$ cat config.mk
export PLATFORM = ihp-sg13g2
export DESIGN_NAME = uart_tx_frame
export DESIGN_NICKNAME = d
export VERILOG_FILES = /design/src/rtl/uart_tx_frame.sv
export SDC_FILE = /design/constraint.sdc
export NUM_CORES = 1
export LEC_CHECK = 0
export ABC_AREA = 1
export BUFFER_PORTS_ARGS = -buffer_cell sg13g2_buf_1
export CORE_AREA = 17 17 80 83
export CTS_BUF_LIST = sg13g2_buf_16
export DETAILED_ROUTE_END_ITERATION = 7
export DIE_AREA = 0 0 97 100
export HOLD_SLACK_MARGIN = 0.05
export PLACE_DENSITY = 0.65
export RECOVER_POWER = 100
export SYNTH_ARGS = -nofsm -noshare
export SYNTH_HDL_FRONTEND = slang
export SYNTH_SLANG_ARGS = --single-unit
$ cat constraint.sdc
create_clock -name clk -period 0.97 [get_ports clk]
set_input_delay 0.1455 -clock clk [delete_from_list [all_inputs] [get_ports clk]]
set_output_delay 0.1455 -clock clk [all_outputs]
set_load 0.02 [all_outputs]
$ cat src/rtl/uart_tx_frame.sv
// ============================================================================
// Module   : uart_tx_frame
// Brief    : UART frame transmitter (start, LSB-first data, optional parity,
//            stop), one bit per clk cycle, with registered tx_out and busy.
// Revision : 1.0 - initial release
// ============================================================================
`default_nettype none

module uart_tx_frame #(
    parameter int DATA_WIDTH = 8
) (
    input  logic                  clk,
    input  logic                  rst_n,
    input  logic [DATA_WIDTH-1:0] p_data,
    input  logic                  data_valid,
    input  logic                  par_en,
    input  logic                  par_typ,
    output logic                  tx_out,
    output logic                  busy
);

    localparam int               CNT_W      = (DATA_WIDTH > 1) ? $clog2(DATA_WIDTH) : 1;
    localparam logic [CNT_W-1:0] C_CNT_LAST = CNT_W'(DATA_WIDTH - 1);

    typedef enum logic [2:0] {
        S_IDLE   = 3'd0,
        S_START  = 3'd1,
        S_DATA   = 3'd2,
        S_PARITY = 3'd3,
        S_STOP   = 3'd4
    } state_t;

    state_t                r_state;
    state_t                w_state_next;
    logic [CNT_W-1:0]      r_cnt;
    logic [CNT_W-1:0]      w_cnt_next;
    logic [DATA_WIDTH-1:0] r_data;
    logic                  r_par_en;
    logic                  r_par_bit;
    logic                  r_tx;
    logic                  r_busy;
    logic                  w_tx_next;
    logic                  w_busy_next;
    logic                  w_accept;

    always_ff @(posedge clk or negedge rst_n) begin
        if (!rst_n) begin
            r_state   <= S_IDLE;
            r_cnt     <= '0;
            r_data    <= '0;
            r_par_en  <= 1'b0;
            r_par_bit <= 1'b0;
            r_tx      <= 1'b1;
            r_busy    <= 1'b0;
        end else begin
            r_state <= w_state_next;
            r_cnt   <= w_cnt_next;
            r_tx    <= w_tx_next;
            r_busy  <= w_busy_next;
            if (w_accept) begin
                r_data    <= p_data;
                r_par_en  <= par_en;
                r_par_bit <= (^p_data) ^ par_typ;
            end
        end
    end

    always_comb begin
        w_state_next = r_state;
        w_cnt_next   = r_cnt;
        w_accept     = 1'b0;
        case (r_state)
            S_IDLE: begin
                if (data_valid) begin
                    w_accept     = 1'b1;
                    w_state_next = S_START;
                    w_cnt_next   = '0;
                end
            end
            S_START: begin
                w_state_next = S_DATA;
                w_cnt_next   = '0;
            end
            S_DATA: begin
                if (r_cnt == C_CNT_LAST) begin
                    w_state_next = r_par_en ? S_PARITY : S_STOP;
                end else begin
                    w_cnt_next = r_cnt + CNT_W'(1);
                end
            end
            S_PARITY: w_state_next = S_STOP;
            S_STOP:   w_state_next = S_IDLE;
            default:  w_state_next = S_IDLE;
        endcase

        // Outputs are decoded from the state being entered so the flops
        // present each bit in the same cycle the FSM occupies that slot.
        w_tx_next   = 1'b1;
        w_busy_next = 1'b1;
        case (w_state_next)
            S_IDLE:   w_busy_next = 1'b0;
            S_START:  w_tx_next   = 1'b0;
            S_DATA:   w_tx_next   = r_data[w_cnt_next];
            S_PARITY: w_tx_next   = r_par_bit;
            default:  w_tx_next   = 1'b1;
        endcase
    end

    assign tx_out = r_tx;
    assign busy   = r_busy;

endmodule

`default_nettype wire

* Word-level counts from Yosys, hierarchy flattened
Index checks and enable logic that the tools add are counted.
** Storage, ports and cells
- Register bits after elaboration :: 18
- Input bits :: 13
- Output and inout bits :: 2
- Word-level logic and storage cells :: 33
** Cells by class
- Add/subtract/negate cells :: 1
- $lt $le $gt $ge :: 1
- Equal/unequal tests :: 7
- Multiplexer cells :: 13
- Bitwise gates (word level) :: 1
- Reductions and logical operators :: 3
** Operator list (count)
- 3-bit two-way mux :: 5
- 3-bit by 2-bit == test with 1-bit output (second input constant) :: 4
- 3-bit one-hot mux with 4 select lines :: 1
- 3-bit one-hot mux with 3 select lines :: 1
- 8-bit XOR reduction :: 1
- 3-bit by 1-bit == test with 1-bit output (second input constant) :: 2
- 3-bit zero test :: 2
- 3-bit by 4-bit < comparator with 1-bit output (second input constant) :: 1
- 1-bit two-way mux :: 4
- 3-bit by 1-bit adder with 3-bit output (second input constant) :: 1
- 1-bit binary-select mux with 3-bit select :: 1
- 3-bit == test (second input constant) :: 1
- 1-bit one-hot mux with 3 select lines :: 1
- 1-bit bitwise XOR :: 1

* Longest topological paths before layout
Gate-level depths: netlist (run 1).
- Depth after elaboration :: 6
- Gate-level depth with buffers :: 10
- Depth with buffers taken out :: 10

* Least setup slack after synthesis (run 1)
OpenSTA, ideal clock, no wires.
- Path type :: register to register
- Start :: register r_state[1]
- End :: register r_data[2]
- Library setup time :: 0.122 ns
- Arrival time :: 0.850 ns
- Required time :: 0.848 ns
- Setup slack :: -0.002 ns
- Cell stages (with the launch flop) :: 6
- Buffers on the path :: 1
- Period minus slack after synthesis :: 0.972 ns
- Cell sequence :: dfrbpq_1 -> nor2_2 -> inv_1 -> nor3_1 -> buf_2 -> mux2_1
** Between the ends
- Longest elaborated chain between the ends :: 2
** Ends and longest elaborated chain
- from (decl) :: line 33 : state_t r_state;
- from (signal assigned) :: line 56 : r_state <= w_state_next;
- 3-bit zero test :: line 72 : case (r_state)
- 1-bit two-way mux :: line 72
- to (signal assigned) :: line 61 : r_data <= p_data;
- to (decl) :: line 37 : logic [DATA_WIDTH-1:0] r_data;
No other way between the ends.
A chain may end at the register's enable or synchronous reset.

* Worst setup path after layout (run 1)
- Start :: register r_state[2]
- End :: register r_tx (netlist: tx_out)
** Between the ends
- Longest elaborated chain between the ends :: 5
- Elaborated cells between the ends (all ways) :: 14
- Those cells by class :: eq/ne (6); mux (7); reduce/logical (1)
** Ends and longest elaborated chain
- 3-bit by 2-bit == test with 1-bit output, or another cell as far along :: line 72
- 3-bit one-hot mux with 3 select lines * :: line 72
- named net w_cnt_next[0] :: line 36 : logic [CNT_W-1:0] w_cnt_next;
- 1-bit binary-select mux with 3-bit select * :: line 103 : S_DATA: w_tx_next = r_data[w_cnt_next];
- 1-bit two-way mux (implied by the code) * :: line 103
- 1-bit one-hot mux with 3 select lines * :: line 100 : case (w_state_next)
- to (signal assigned) :: line 58 : r_tx <= w_tx_next;
- to (decl) :: line 40 : logic r_tx;
Mark *: on every way through the listed nets, which the timed path passes. The rest lies on a longest branch. The select of a mux whose other input is x is not followed.

==> metrics.yaml, run 1 <==
pwr:
  vdd_ir_drop_max_uv: 10700
  seqPwrFrac: 0.461
  p_per_area_mw_per_mm2: 1590
  combPwrFrac: 0.252
  internal_power_mw: 2.68
  p_leak_nw: 115
  p_sw_frac: 0.234
  power_mw: 3.50
  netSwitchingPower_mw: 0.819
  clkPwrFrac: 0.286
die:
  taps: 0
  die_w_microns: 97
  initial_core_util: 0.434
  row_count: 16
  core_sq_mm: 0.00377
  ioPinCount: 15
  dieArea_sq_mm: 0.00970
  die_h_microns: 100
critical_path:
  crit_arrival_ns: 1.03
  max_stage_delay_ns: 0.20
  required_ns: 0.98
  path_max_fanout: 5
  crit_top_cell: "nand3_1"
  reg2regPathDepth: 11
  crit_cells: 11
  end_kind: "flip-flop"
  cp_slowest_cell: "dfrbpq_2"
  critPathTopFamily: "simple AND/OR/NAND/NOR gates"
  start_kind: "flip-flop"
  crit_buf_inv: 2
  crit_type: "reg -> reg"
  crit_chain: "inv_4 -> nand2_2 -> nor2_2 -> o21ai_1 -> buf_2 -> nand2_2 -> nand2_1 -> nand3_1 -> nand3_1 -> nand3_1 -> a21oi_1"
route:
  num_vias: 682
  wl_per_cell_microns: 20.0
  wl_metal3_microns: 1060
  wl_metal2_microns: 1640
  antenna_left: 0
  route.detailed.drc: 0
  routed-wl-metal4_microns: 55
  drtIter0Drc: 42
  drt_wl_total_microns: 2760
  viasPerCell: 4.94
  first_pass_iters: 4
grt:
  antenna_found_initial: 0
  grt_max_degree: 9
  grt_pass1_wl_microns: 4410
  gr-total-overflow: 0
  first_global_vias: 746
  grtUsageTotal: 0.0448
timing:
  maxSlewHeadroom: 0.918
  setup_ws_ns: -0.0518
  rsz0062_at_grt: "true"
  fin_skew_ns: 0.000785
  post-route-min-period_ns: 1.02
  worst_slew_pin_slew_ns: 0.205
  slew_violations: 0
  clock.fmax_mhz: 979
  holdWs_ns: 0.177
  setup_viol: 1
  drv_fanout: 0
  hold_violations: 0
  finalCritPeriodShare: 1.05
synth:
  yosysTopAreaCell: "dfrbpq_1"
  netlist_area_sq_mm: 0.00164
  yosys_warnings: 1
  avgSynthCellArea_sq_um: 17.4
  synthCells: 94
  synth_cell_type_count: 19
  synth_common_cells: "dfrbpq_1, nand2_1, nand3_1, inv_1, mux2_1"
  syn_nets: 107
  synthFlopType: "dfrbpq_1"
  yosys-top-cells-area: "dfrbpq_1, mux2_1, nand3_1"
  yosysMostFrequentCell: "dfrbpq_1"
  ys_seq_area_frac: 0.539
  synth.top_cell.area_share: 0.539
  ys_ff_latch: 18
clocking:
  ctsHtreeMaxLevel: 2
  ctsLongestPathBuffers: 2
  cts-buffers-inserted: 5
  cts_num_sinks: 18
  root_buffer: "buf_16"
  insertion_delay_ns: 0.13
  cts_tree: "done"
  clkTransAtPathRegs_ns: 0.02
min_path:
  hold_depth: 3
  hp-class: "in -> reg"
layout:
  n_fill_cell: 202
  antenna_cells: 0
  area_growth_pct: 34.4
  nets: 151
  drive_gt1_frac: 0.196
placement:
  io_buffer_count: 14
  gp_congestion: 0.489
  post-dp-hpwl_microns: 2200
run:
  cap_violations: 0
run_status:
  status: "finished, violations left"
  violations: "setup timing"
## what timing repair did
item / CTS / global route
setup buffers: 2 / 2
resized for setup: 9 / 4
endpoints found under the setup margin: 1 / 10
gates cloned: 0 / 0
hold endpoints to repair: 0 / 0
hold buffers: 0 / 0
pin swaps: 2 / 1
## layer usage
metal	track usage	part of all wire
Metal2	0.121	0.60
Metal3	0.0661	0.38
Metal4	0	0.020
Metal5	0	0
## cells in the final DEF (no fill, tap or decap), types with 2 or more instances in the layout
cell type | synthesis | routed
buf_16 | 0 | 5
dfrbpq_2 | 0 | 4
nand2_2 | 3 | 7
nand3_1 | 13 | 13
a21oi_1 | 4 | 4
buf_2 | 1 | 2
inv_1 | 8 | 9
nor2_2 | 2 | 3
mux2_1 | 8 | 8
nor2_1 | 4 | 3
and2_1 | 2 | 2
nand2_1 | 13 | 9
dfrbpq_1 | 18 | 14
buf_1 | 0 | 35
xnor2_1 | 7 | 7
o21ai_1 | 3 | 3
inv_2 | 2 | 2
inv_4 | 1 | 2
## sequential cells by signal, indices dropped and copies added (netlist names)
signal	flops
r_data	8
busy	1
tx_out	1
r_par_en	1
r_state	3
r_cnt	3
r_par_bit	1
## worst min-delay path: cells and delay by family
kind            cells  cell delay, ns
simple gates        1            0.04
compound gates      1            0.04
buf+inv             1            0.05
## stage by stage
| step | setup WS (ns) | cell area (sq um) | util | TNS [ns] | instances |
|---|---|---|---|---|---|
| after floorplan | 0.00209 | 1640 | - | 0 | 94 |
| after global placement | -0.0692 | 1900 | 0.504 | -0.0692 | 127 |
| after detailed placement | -0.121 | 1900 | 0.504 | -0.121 | 127 |
| after CTS | -0.0368 | 2180 | 0.577 | -0.0368 | 136 |
| after global routing | -0.170 | 2200 | 0.583 | -0.586 | 138 |
| final | -0.0518 | 2200 | 0.583 | -0.0518 | 138 |
## worst paths after layout
check / from / endpoint / slack (ns)
min in group asynchronous: rst_n / r_cnt[2]$_DFF_PN0_ / 0.26
hold / removal: par_en / r_par_en$_DFFE_PN0P_ / 0.18
max in group asynchronous: rst_n / r_state[1]$_DFF_PN0_ / 0.43
setup / recovery: r_state[2]$_DFF_PN0_ / tx_out$_DFF_PN1_ / -0.05
hold reg to reg: r_par_en$_DFFE_PN0P_ / r_par_en$_DFFE_PN0P_ / 0.30
setup reg to reg: r_state[2]$_DFF_PN0_ / tx_out$_DFF_PN1_ / -0.05
## power by group through the flow
| stage | sequential, mW | clock [mW] | combinational (mW) |
|---|---|---|---|
| 6_report | 1.62 | 1.00 | 0.884 |
| 5_1_grt | 1.65 | 1.05 | 0.996 |
| 4_1_cts | 1.62 | 1.02 | 0.858 |
| 3_5_place_dp | 1.61 | 0 | 0.814 |
| 3_3_place_gp | 1.60 | 0 | 0.791 |
| 2_1_floorplan | 1.58 | 0 | 0.545 |
## kinds of logic after synthesis
| group | after synthesis | synth area share |
|---|---|---|
| xor+xnor | 8 | 0.0710 |
| buf+inv | 12 | 0.0477 |
| flops | 18 | 0.539 |
| compound gates | 8 | 0.0454 |
| mux | 8 | 0.0887 |
| simple gates | 40 | 0.208 |
## final cells by class
class                           count  area, sq um  share of cell area
Timing Repair Buffer               38          296               0.134
Clock buffer                        5          227               0.103
Inverter                           11         74.4              0.0338
Sequential cell                    18          889               0.404
Multi-Input combinational cell     64          702               0.319
Clock inverter                      2         10.9             0.00495
(Power assumes the default switching activity.)
==> inputs of run 2 (changes only) <==
--- a/config.mk
+++ b/config.mk
@@ -5,14 +5,15 @@
 export SDC_FILE = /design/constraint.sdc
 export NUM_CORES = 1
 export LEC_CHECK = 0
-export ABC_AREA = 1
 export BUFFER_PORTS_ARGS = -buffer_cell sg13g2_buf_1
-export CORE_AREA = 17 17 80 83
+export CELL_PAD_IN_SITES_DETAIL_PLACEMENT = 1
+export CELL_PAD_IN_SITES_GLOBAL_PLACEMENT = 1
+export CORE_MARGIN = 17
+export CORE_UTILIZATION = 41
 export CTS_BUF_LIST = sg13g2_buf_16
 export DETAILED_ROUTE_END_ITERATION = 7
-export DIE_AREA = 0 0 97 100
 export HOLD_SLACK_MARGIN = 0.05
-export PLACE_DENSITY = 0.65
+export PLACE_DENSITY_LB_ADDON = 0.1
 export RECOVER_POWER = 100
 export SYNTH_ARGS = -nofsm -noshare
 export SYNTH_HDL_FRONTEND = slang
==> run 2 against run 1 <==
Against the previous run: the run still ends with setup timing unresolved; count of clock-buffer cells in the layout unchanged; maximum frequency down 11%; combinational power up 18%; clock skew about the same; setup slack worse by 0.13 ns; hold slack better by 0.030 ns; die area down 2.6%; cell area up 4.0%; final cell count down 4.3%; critical path type unchanged.
==> metrics.yaml, run 2 <==
run_status:
  status: "finished, violations left"
  violations: "setup timing"
critical_path:
  end_kind: "flip-flop"
  crit_type: "reg -> reg"
  path_max_fanout: 5  # unchanged
  start_kind: "flip-flop"
  required_ns: 0.99  # about the same
  crit_arrival_ns: 1.17  # +0.14 ns
clocking:
  ctsHtreeMaxLevel: 2  # unchanged
  cts-buffers-inserted: 5  # unchanged
  insertion_delay_ns: 0.13  # about the same
  cts_num_sinks: 18  # unchanged
  cts_hold_buffers: 0  # unchanged
  ctsLongestPathBuffers: 2  # unchanged
  cts_tree: "done"
  root_buffer: "buf_16"
  clkTransAtPathRegs_ns: 0.02  # about the same
timing:
  maxSlewHeadroom: 0.906  # -0.0121
  worst_slew_pin_slew_ns: 0.236  # +0.0304 ns
  rsz0062_at_grt: "true"
  post-route-min-period_ns: 1.15  # +0.127 ns
  hold_violations: 0  # unchanged
  holdWs_ns: 0.207  # +0.0301 ns
  setup_ws_ns: -0.179  # -0.127 ns
  fin_skew_ns: 0.000838  # +0.0000533 ns
  tns_ns: -0.179  # -0.127 ns
  finalCritPeriodShare: 1.18  # +0.131
  drv_fanout: 0  # unchanged
  setup_viol: 1  # unchanged
  clock.fmax_mhz: 870  # -11%
  slew_violations: 0  # unchanged
run:
  cap_violations: 0  # unchanged
synth:
  yosys_warnings: 1  # unchanged
  synthFlopType: "dfrbpq_1"
  synth_common_cells: "dfrbpq_1, mux2_1, inv_1, xnor2_1"
  synthCells: 81  # -14%
  yosysTopAreaCell: "dfrbpq_1"
  yosys-top-cells-area: "dfrbpq_1, mux2_1, xnor2_1"
  synth.top_cell.area_share: 0.538  # -0.000572
  syn_nets: 94  # -12%
  ys_ff_latch: 18  # unchanged
  yosysMostFrequentCell: "dfrbpq_1"
  synth_cell_type_count: 26  # +7
  ys_seq_area_frac: 0.538  # -0.000572
  avgSynthCellArea_sq_um: 20.2  # +16%
  netlist_area_sq_mm: 0.00164  # +0.11%
route:
  num_vias: 733  # +7.5%
  drt_wl_total_microns: 2970  # +7.7%
  route.detailed.drc: 0  # unchanged
  wl_per_cell_microns: 22.5  # +13%
  drtIter0Drc: 39  # -7.1%
  viasPerCell: 5.55  # +12%
  first_pass_iters: 4  # unchanged
  antenna_left: 0  # unchanged
layout:
  antenna_cells: 0  # unchanged
  largest_reg_flops: 8  # unchanged
  area_growth_pct: 39.6
  top_regs: "r_data (8), r_cnt (3), r_state (3)"
  final_cell_mix: "buf_1, dfrbpq_1, inv_1"
  layout_commonest_cell: "buf_1"
  regArea_sq_um: 887  # -0.20%
  final_util: 0.602  # +0.0189
  nets: 145  # -4.0%
  drive_gt1_frac: 0.174  # -0.0214
  final_cell_area_sq_mm: 0.00229  # +4.0%
  multiInputGateArea_sq_um: 735  # +4.7%
  n_fill_cell: 254  # +26%
  largest_register: "r_data"
placement:
  gp_congestion: 0.471  # -3.7%
  place_area_sq_mm: 0.00195  # +2.7%
  post-dp-hpwl_microns: 2370  # +7.7%
  io_buffer_count: 14  # unchanged
pwr:
  combPwrFrac: 0.285  # +0.033
  seqPwrFrac: 0.441  # -0.020
  p_leak_nw: 97.5  # -15%
  clkPwrFrac: 0.274  # -0.012
  p_per_area_mw_per_mm2: 1590  # about the same
  p_sw_frac: 0.228  # -0.00616
  internal_power_mw: 2.82  # +4.9%
  vdd_ir_drop_max_uv: 52900  # +390%
  netSwitchingPower_mw: 0.830  # +1.4%
grt:
  gr-total-overflow: 0  # unchanged
  grt_max_degree: 9  # unchanged
  grtUsageTotal: 0.0499  # +0.00515
  first_global_vias: 821  # +10%
  antenna_found_initial: 0  # unchanged
  grt_pass1_wl_microns: 4950  # +12%
die:
  die_w_microns: 97.2  # +0.22%
  initial_core_util: 0.431  # -0.00283
  ioPinCount: 15  # unchanged
  core_sq_mm: 0.00380  # +0.77%
  dieArea_sq_mm: 0.00945  # -2.6%
  taps: 0  # unchanged
  row_count: 16  # unchanged
  die_h_microns: 97.2  # -2.8%
min_path:
  hp-class: "in -> reg"
## run 2: path summary, 6_finish.rpt
kind,slack [ns],startpoint,end,cells past startpoint
setup reg to reg,-0.18,r_state[0]$_DFF_PN0_,tx_out$_DFF_PN1_,7
hold / removal,0.21,par_en,r_par_en$_DFFE_PN0P_,2
hold reg to reg,0.29,r_par_bit$_DFFE_PN0P_,r_par_bit$_DFFE_PN0P_,2
min in group asynchronous,0.24,rst_n,r_state[0]$_DFF_PN0_,1
setup / recovery,-0.18,r_state[0]$_DFF_PN0_,tx_out$_DFF_PN1_,7
max in group asynchronous,0.43,rst_n,r_data[0]$_DFFE_PN0P_,2
## run 2: power groups by stage
stage | Sequential, mW | Combinational, mW | Clock [mW]
6_report | 1.61 | 1.04 | 1.00
5_1_grt | 1.65 | 1.15 | 1.04
4_1_cts | 1.61 | 0.948 | 1.01
3_5_place_dp | 1.61 | 0.926 | 0
3_3_place_gp | 1.61 | 0.890 | 0
2_1_floorplan | 1.58 | 0.589 | 0
## run 2: critical path: stages, from the launching register on
cell and delay, ns:
dfrbpq_2 0.20, nor2_2 0.08, buf_2 0.10, nand3_1 0.09
a22oi_1 0.21, nand2_1 0.13, nor4_2 0.13, or3_1 0.11
## run 2: cells by family after synthesis
logic type	synth area share
AO/OA/AOI/OAI	0.0664
XOR/XNOR	0.0709
buffers and inverters	0.0365
flip-flops	0.538
multiplexers	0.146
AND/OR/NAND/NOR	0.142
## run 2: repair_timing
item | 4_1_cts | 5_1_grt
setup buffers | 1 | 6
endpoints found under the setup margin | 2 | 12
pin swaps | 2 | 9
resized for setup | 1 | 9
## run 2: final cells by class
cell class	instances	area share
multi-input cells	53	0.321
repair buffers	46	0.168
inverters	8	0.0190
clock inverters	2	0.00476
flip-flops and latches	18	0.388
clock buffers	5	0.0991
## run 2: layer usage
metal	global-route usage	wire length [microns]	vias to the layer above
Metal2	0.131	1740	316
Metal3	0.0761	1170	11
Metal5	0	28	-
Metal1	-	-	401
Metal4	0	31	5
## run 2: stage by stage
| step | std cells | total power, mW | setup slack [ns] |
|---|---|---|---|
| finish | 132 | 3.65 | -0.179 |
| global route | 132 | 3.84 | -0.322 |
| CTS | 128 | 3.57 | -0.181 |
| detailed placement | 120 | 2.54 | -0.196 |
| global placement | 120 | 2.50 | -0.143 |
| floorplan | 81 | 2.17 | -0.182 |
==> inputs of run 3 (changes only) <==
--- a/config.mk
+++ b/config.mk
@@ -5,13 +5,13 @@
 export SDC_FILE = /design/constraint.sdc
 export NUM_CORES = 1
 export LEC_CHECK = 0
-export BUFFER_PORTS_ARGS = -buffer_cell sg13g2_buf_1
 export CELL_PAD_IN_SITES_DETAIL_PLACEMENT = 1
 export CELL_PAD_IN_SITES_GLOBAL_PLACEMENT = 1
-export CORE_MARGIN = 17
-export CORE_UTILIZATION = 41
-export CTS_BUF_LIST = sg13g2_buf_16
+export CORE_AREA = 17 17 80 83
+export CTS_BUF_LIST = sg13g2_buf_4
 export DETAILED_ROUTE_END_ITERATION = 7
+export DIE_AREA = 0 0 97 100
+export DONT_BUFFER_PORTS = 1
 export HOLD_SLACK_MARGIN = 0.05
 export PLACE_DENSITY_LB_ADDON = 0.1
 export RECOVER_POWER = 100
==> run 3 against run 2 <==
Against the previous run: the flow still finishes with violations (setup timing); utilization is 4.3 points lower; die area is 2.6% higher; via count is 8.7% lower; critical path type unchanged; critical endpoint unchanged; largest power group unchanged.
==> metrics.yaml, run 3 (synthesis results as in run 2) <==
grt:
  gr-total-overflow: 0  # unchanged
  grt_max_degree: 19  # +10
  grtUsageTotal: 0.0470  # -0.00292
  first_global_vias: 711  # -13%
  grt_pass1_wl_microns: 4560  # -7.9%
  antenna_found_initial: 0  # unchanged
critical_path:
  end_kind: "flip-flop"
  regToRegStartpoint: "r_state[0]$_DFF_PN0_"
  max_stage_delay_ns: 0.20  # about the same
  crit_buf_inv: 3  # +2
  crit_chain: "nor2_2 -> buf_2 -> and2_2 -> buf_1 -> buf_8 -> nand2_2 -> o21ai_1 -> and2_1 -> or3_1"
  critPathTopFamily: "simple AND/OR/NAND/NOR gates"
  r2r_setup_slack_ns: -0.17  # about the same
  path_max_fanout: 4  # -1
  start_kind: "flip-flop"
  cp_slowest_cell: "dfrbpq_2"
  crit_type: "reg -> reg"
  reg2reg_to: "tx_out$_DFF_PN1_"
  crit_arrival_ns: 1.22  # +0.05 ns
  required_ns: 1.04  # +0.05 ns
  reg2regPathDepth: 9  # +2
timing:
  setup_viol: 11  # +10
  setup_ws_ns: -0.174  # +0.00505 ns
  hold_violations: 0  # unchanged
  maxSlewHeadroom: 0.919  # +0.0135
  clock.fmax_mhz: 874  # +0.44%
  tns_ns: -0.481  # -0.301 ns
  drv_fanout: 0  # unchanged
  post-route-min-period_ns: 1.14  # -0.00505 ns
  slew_violations: 0  # unchanged
  fin_skew_ns: 0.00244  # +0.00160 ns
  finalCritPeriodShare: 1.18  # -0.00521
  worst_slew_pin_slew_ns: 0.202  # -0.0337 ns
  rsz0062_at_grt: "true"
route:
  first_pass_iters: 4  # unchanged
  wl_metal2_microns: 1920  # +10%
  drtIter0Drc: 35  # -10%
  num_vias: 669  # -8.7%
  viasPerCell: 5.48  # -1.3%
  drt_wl_total_microns: 2960  # -0.20%
  routed-wl-metal4_microns: 5  # -84%
  wl_per_cell_microns: 24.3  # +8.0%
  wl_metal3_microns: 1040  # -11%
  antenna_left: 0  # unchanged
  route.detailed.drc: 0  # unchanged
clocking:
  cts_tree: "done"
  ctsLongestPathBuffers: 2  # unchanged
  ctsHtreeMaxLevel: 2  # unchanged
  cts-buffers-inserted: 5  # unchanged
  clkTransAtPathRegs_ns: 0.04  # +0.02 ns
  root_buffer: "buf_4"
  insertion_delay_ns: 0.19  # +0.06 ns
  cts_num_sinks: 18  # unchanged
layout:
  area_growth_pct: 28.7
  top_regs: "r_data (8), r_cnt (3), r_state (3)"
  final_cell_mix: "buf_1, dfrbpq_1, inv_1"
  drive_gt1_frac: 0.205  # +0.0307
  largest_reg_flops: 8  # unchanged
  antenna_cells: 0  # unchanged
  final_util: 0.559  # -0.0430
  layout_commonest_cell: "buf_1"
  final_cell_area_sq_mm: 0.00211  # -7.9%
  nets: 135  # -6.9%
  largest_register: "r_data"
placement:
  place_area_sq_mm: 0.00185  # -5.0%
  io_buffer_count: 0  # -14
  gp_congestion: 0.477  # +1.2%
  post-dp-hpwl_microns: 2200  # -7.4%
pwr:
  p_per_area_mw_per_mm2: 1450  # -8.7%
  p_leak_nw: 104  # +7.0%
  vdd_ir_drop_max_uv: 11300  # -79%
  power_mw: 3.07  # -16%
die:
  initial_core_util: 0.434  # +0.00331
  taps: 0  # unchanged
  die_h_microns: 100  # +2.9%
  die_w_microns: 97  # -0.22%
  row_count: 16  # unchanged
  dieArea_sq_mm: 0.00970  # +2.6%
  ioPinCount: 15  # unchanged
  core_sq_mm: 0.00377  # -0.76%
run_status:
  status: "finished, violations left"
  violations: "setup timing"
min_path:
  hp-class: "in -> async"
run:
  cap_violations: 0  # unchanged
## run 3: stage by stage
stage                     setup slack, ns  hold WS (ns)  cells
after global routing               -0.259        0.0508    122
after global placement             -0.125         0.250    105
final                              -0.174        0.0547    122
after CTS                          -0.171        0.0522    117
after detailed placement           -0.173         0.249    105
after floorplan                    -0.182         0.243     81
## run 3: power by group
part,total (mW),internal [mW],switching [mW]
Sequential,1.60,1.47,0.130
Clock,0.365,0.195,0.170
Combinational,1.10,0.644,0.454
Total,3.07,2.31,0.754
## run 3: worst max-delay path by stage
| stage | startpoint | to | slack, ns | depth (start not counted) |
|---|---|---|---|---|
| after CTS | r_cnt[1]$_DFF_PN0_ | tx_out$_DFF_PN1_ | -0.17 | 7 |
| after detailed placement | r_state[0]$_DFF_PN0_ | tx_out$_DFF_PN1_ | -0.17 | 7 |
| after global routing | r_state[0]$_DFF_PN0_ | tx_out$_DFF_PN1_ | -0.26 | 9 |
| after global placement | r_state[0]$_DFF_PN0_ | tx_out$_DFF_PN1_ | -0.12 | 7 |
| final | r_state[0]$_DFF_PN0_ | tx_out$_DFF_PN1_ | -0.17 | 9 |
| after floorplan | r_state[2]$_DFF_PN0_ | tx_out$_DFF_PN1_ | -0.18 | 6 |
## run 3: final cells by class
class	count	area (sq um)
clock inverter	2	10.9
multi-input combinational	53	729
timing repair buffer	36	365
inverter	8	43.5
fill	250	1670
clock buffer	5	72.6
sequential	18	887
## run 3: routing by layer
layer,up-vias,part of all wire,GRT usage
Metal1,380,-,-
Metal4,0,0.0017,0
Metal3,4,0.35,0.0600
Metal5,-,0,0
Metal2,285,0.65,0.141
## run 3: timing repair
item	in CTS	in global routing
endpoints found under the setup margin	11	14
resized for setup	5	7
hold endpoints to repair	0	4
hold buffers	0	2
gates cloned	0	0
setup buffers	6	3
pin swaps	6	5
## run 3: worst reg2reg max path, stage delays in order (launching register included)
cell and delay (ns):
dfrbpq_2 0.20, nor2_2 0.07, buf_2 0.10, and2_2 0.12, buf_1 0.09, buf_8 0.08
nand2_2 0.04, o21ai_1 0.12, and2_1 0.13, or3_1 0.08
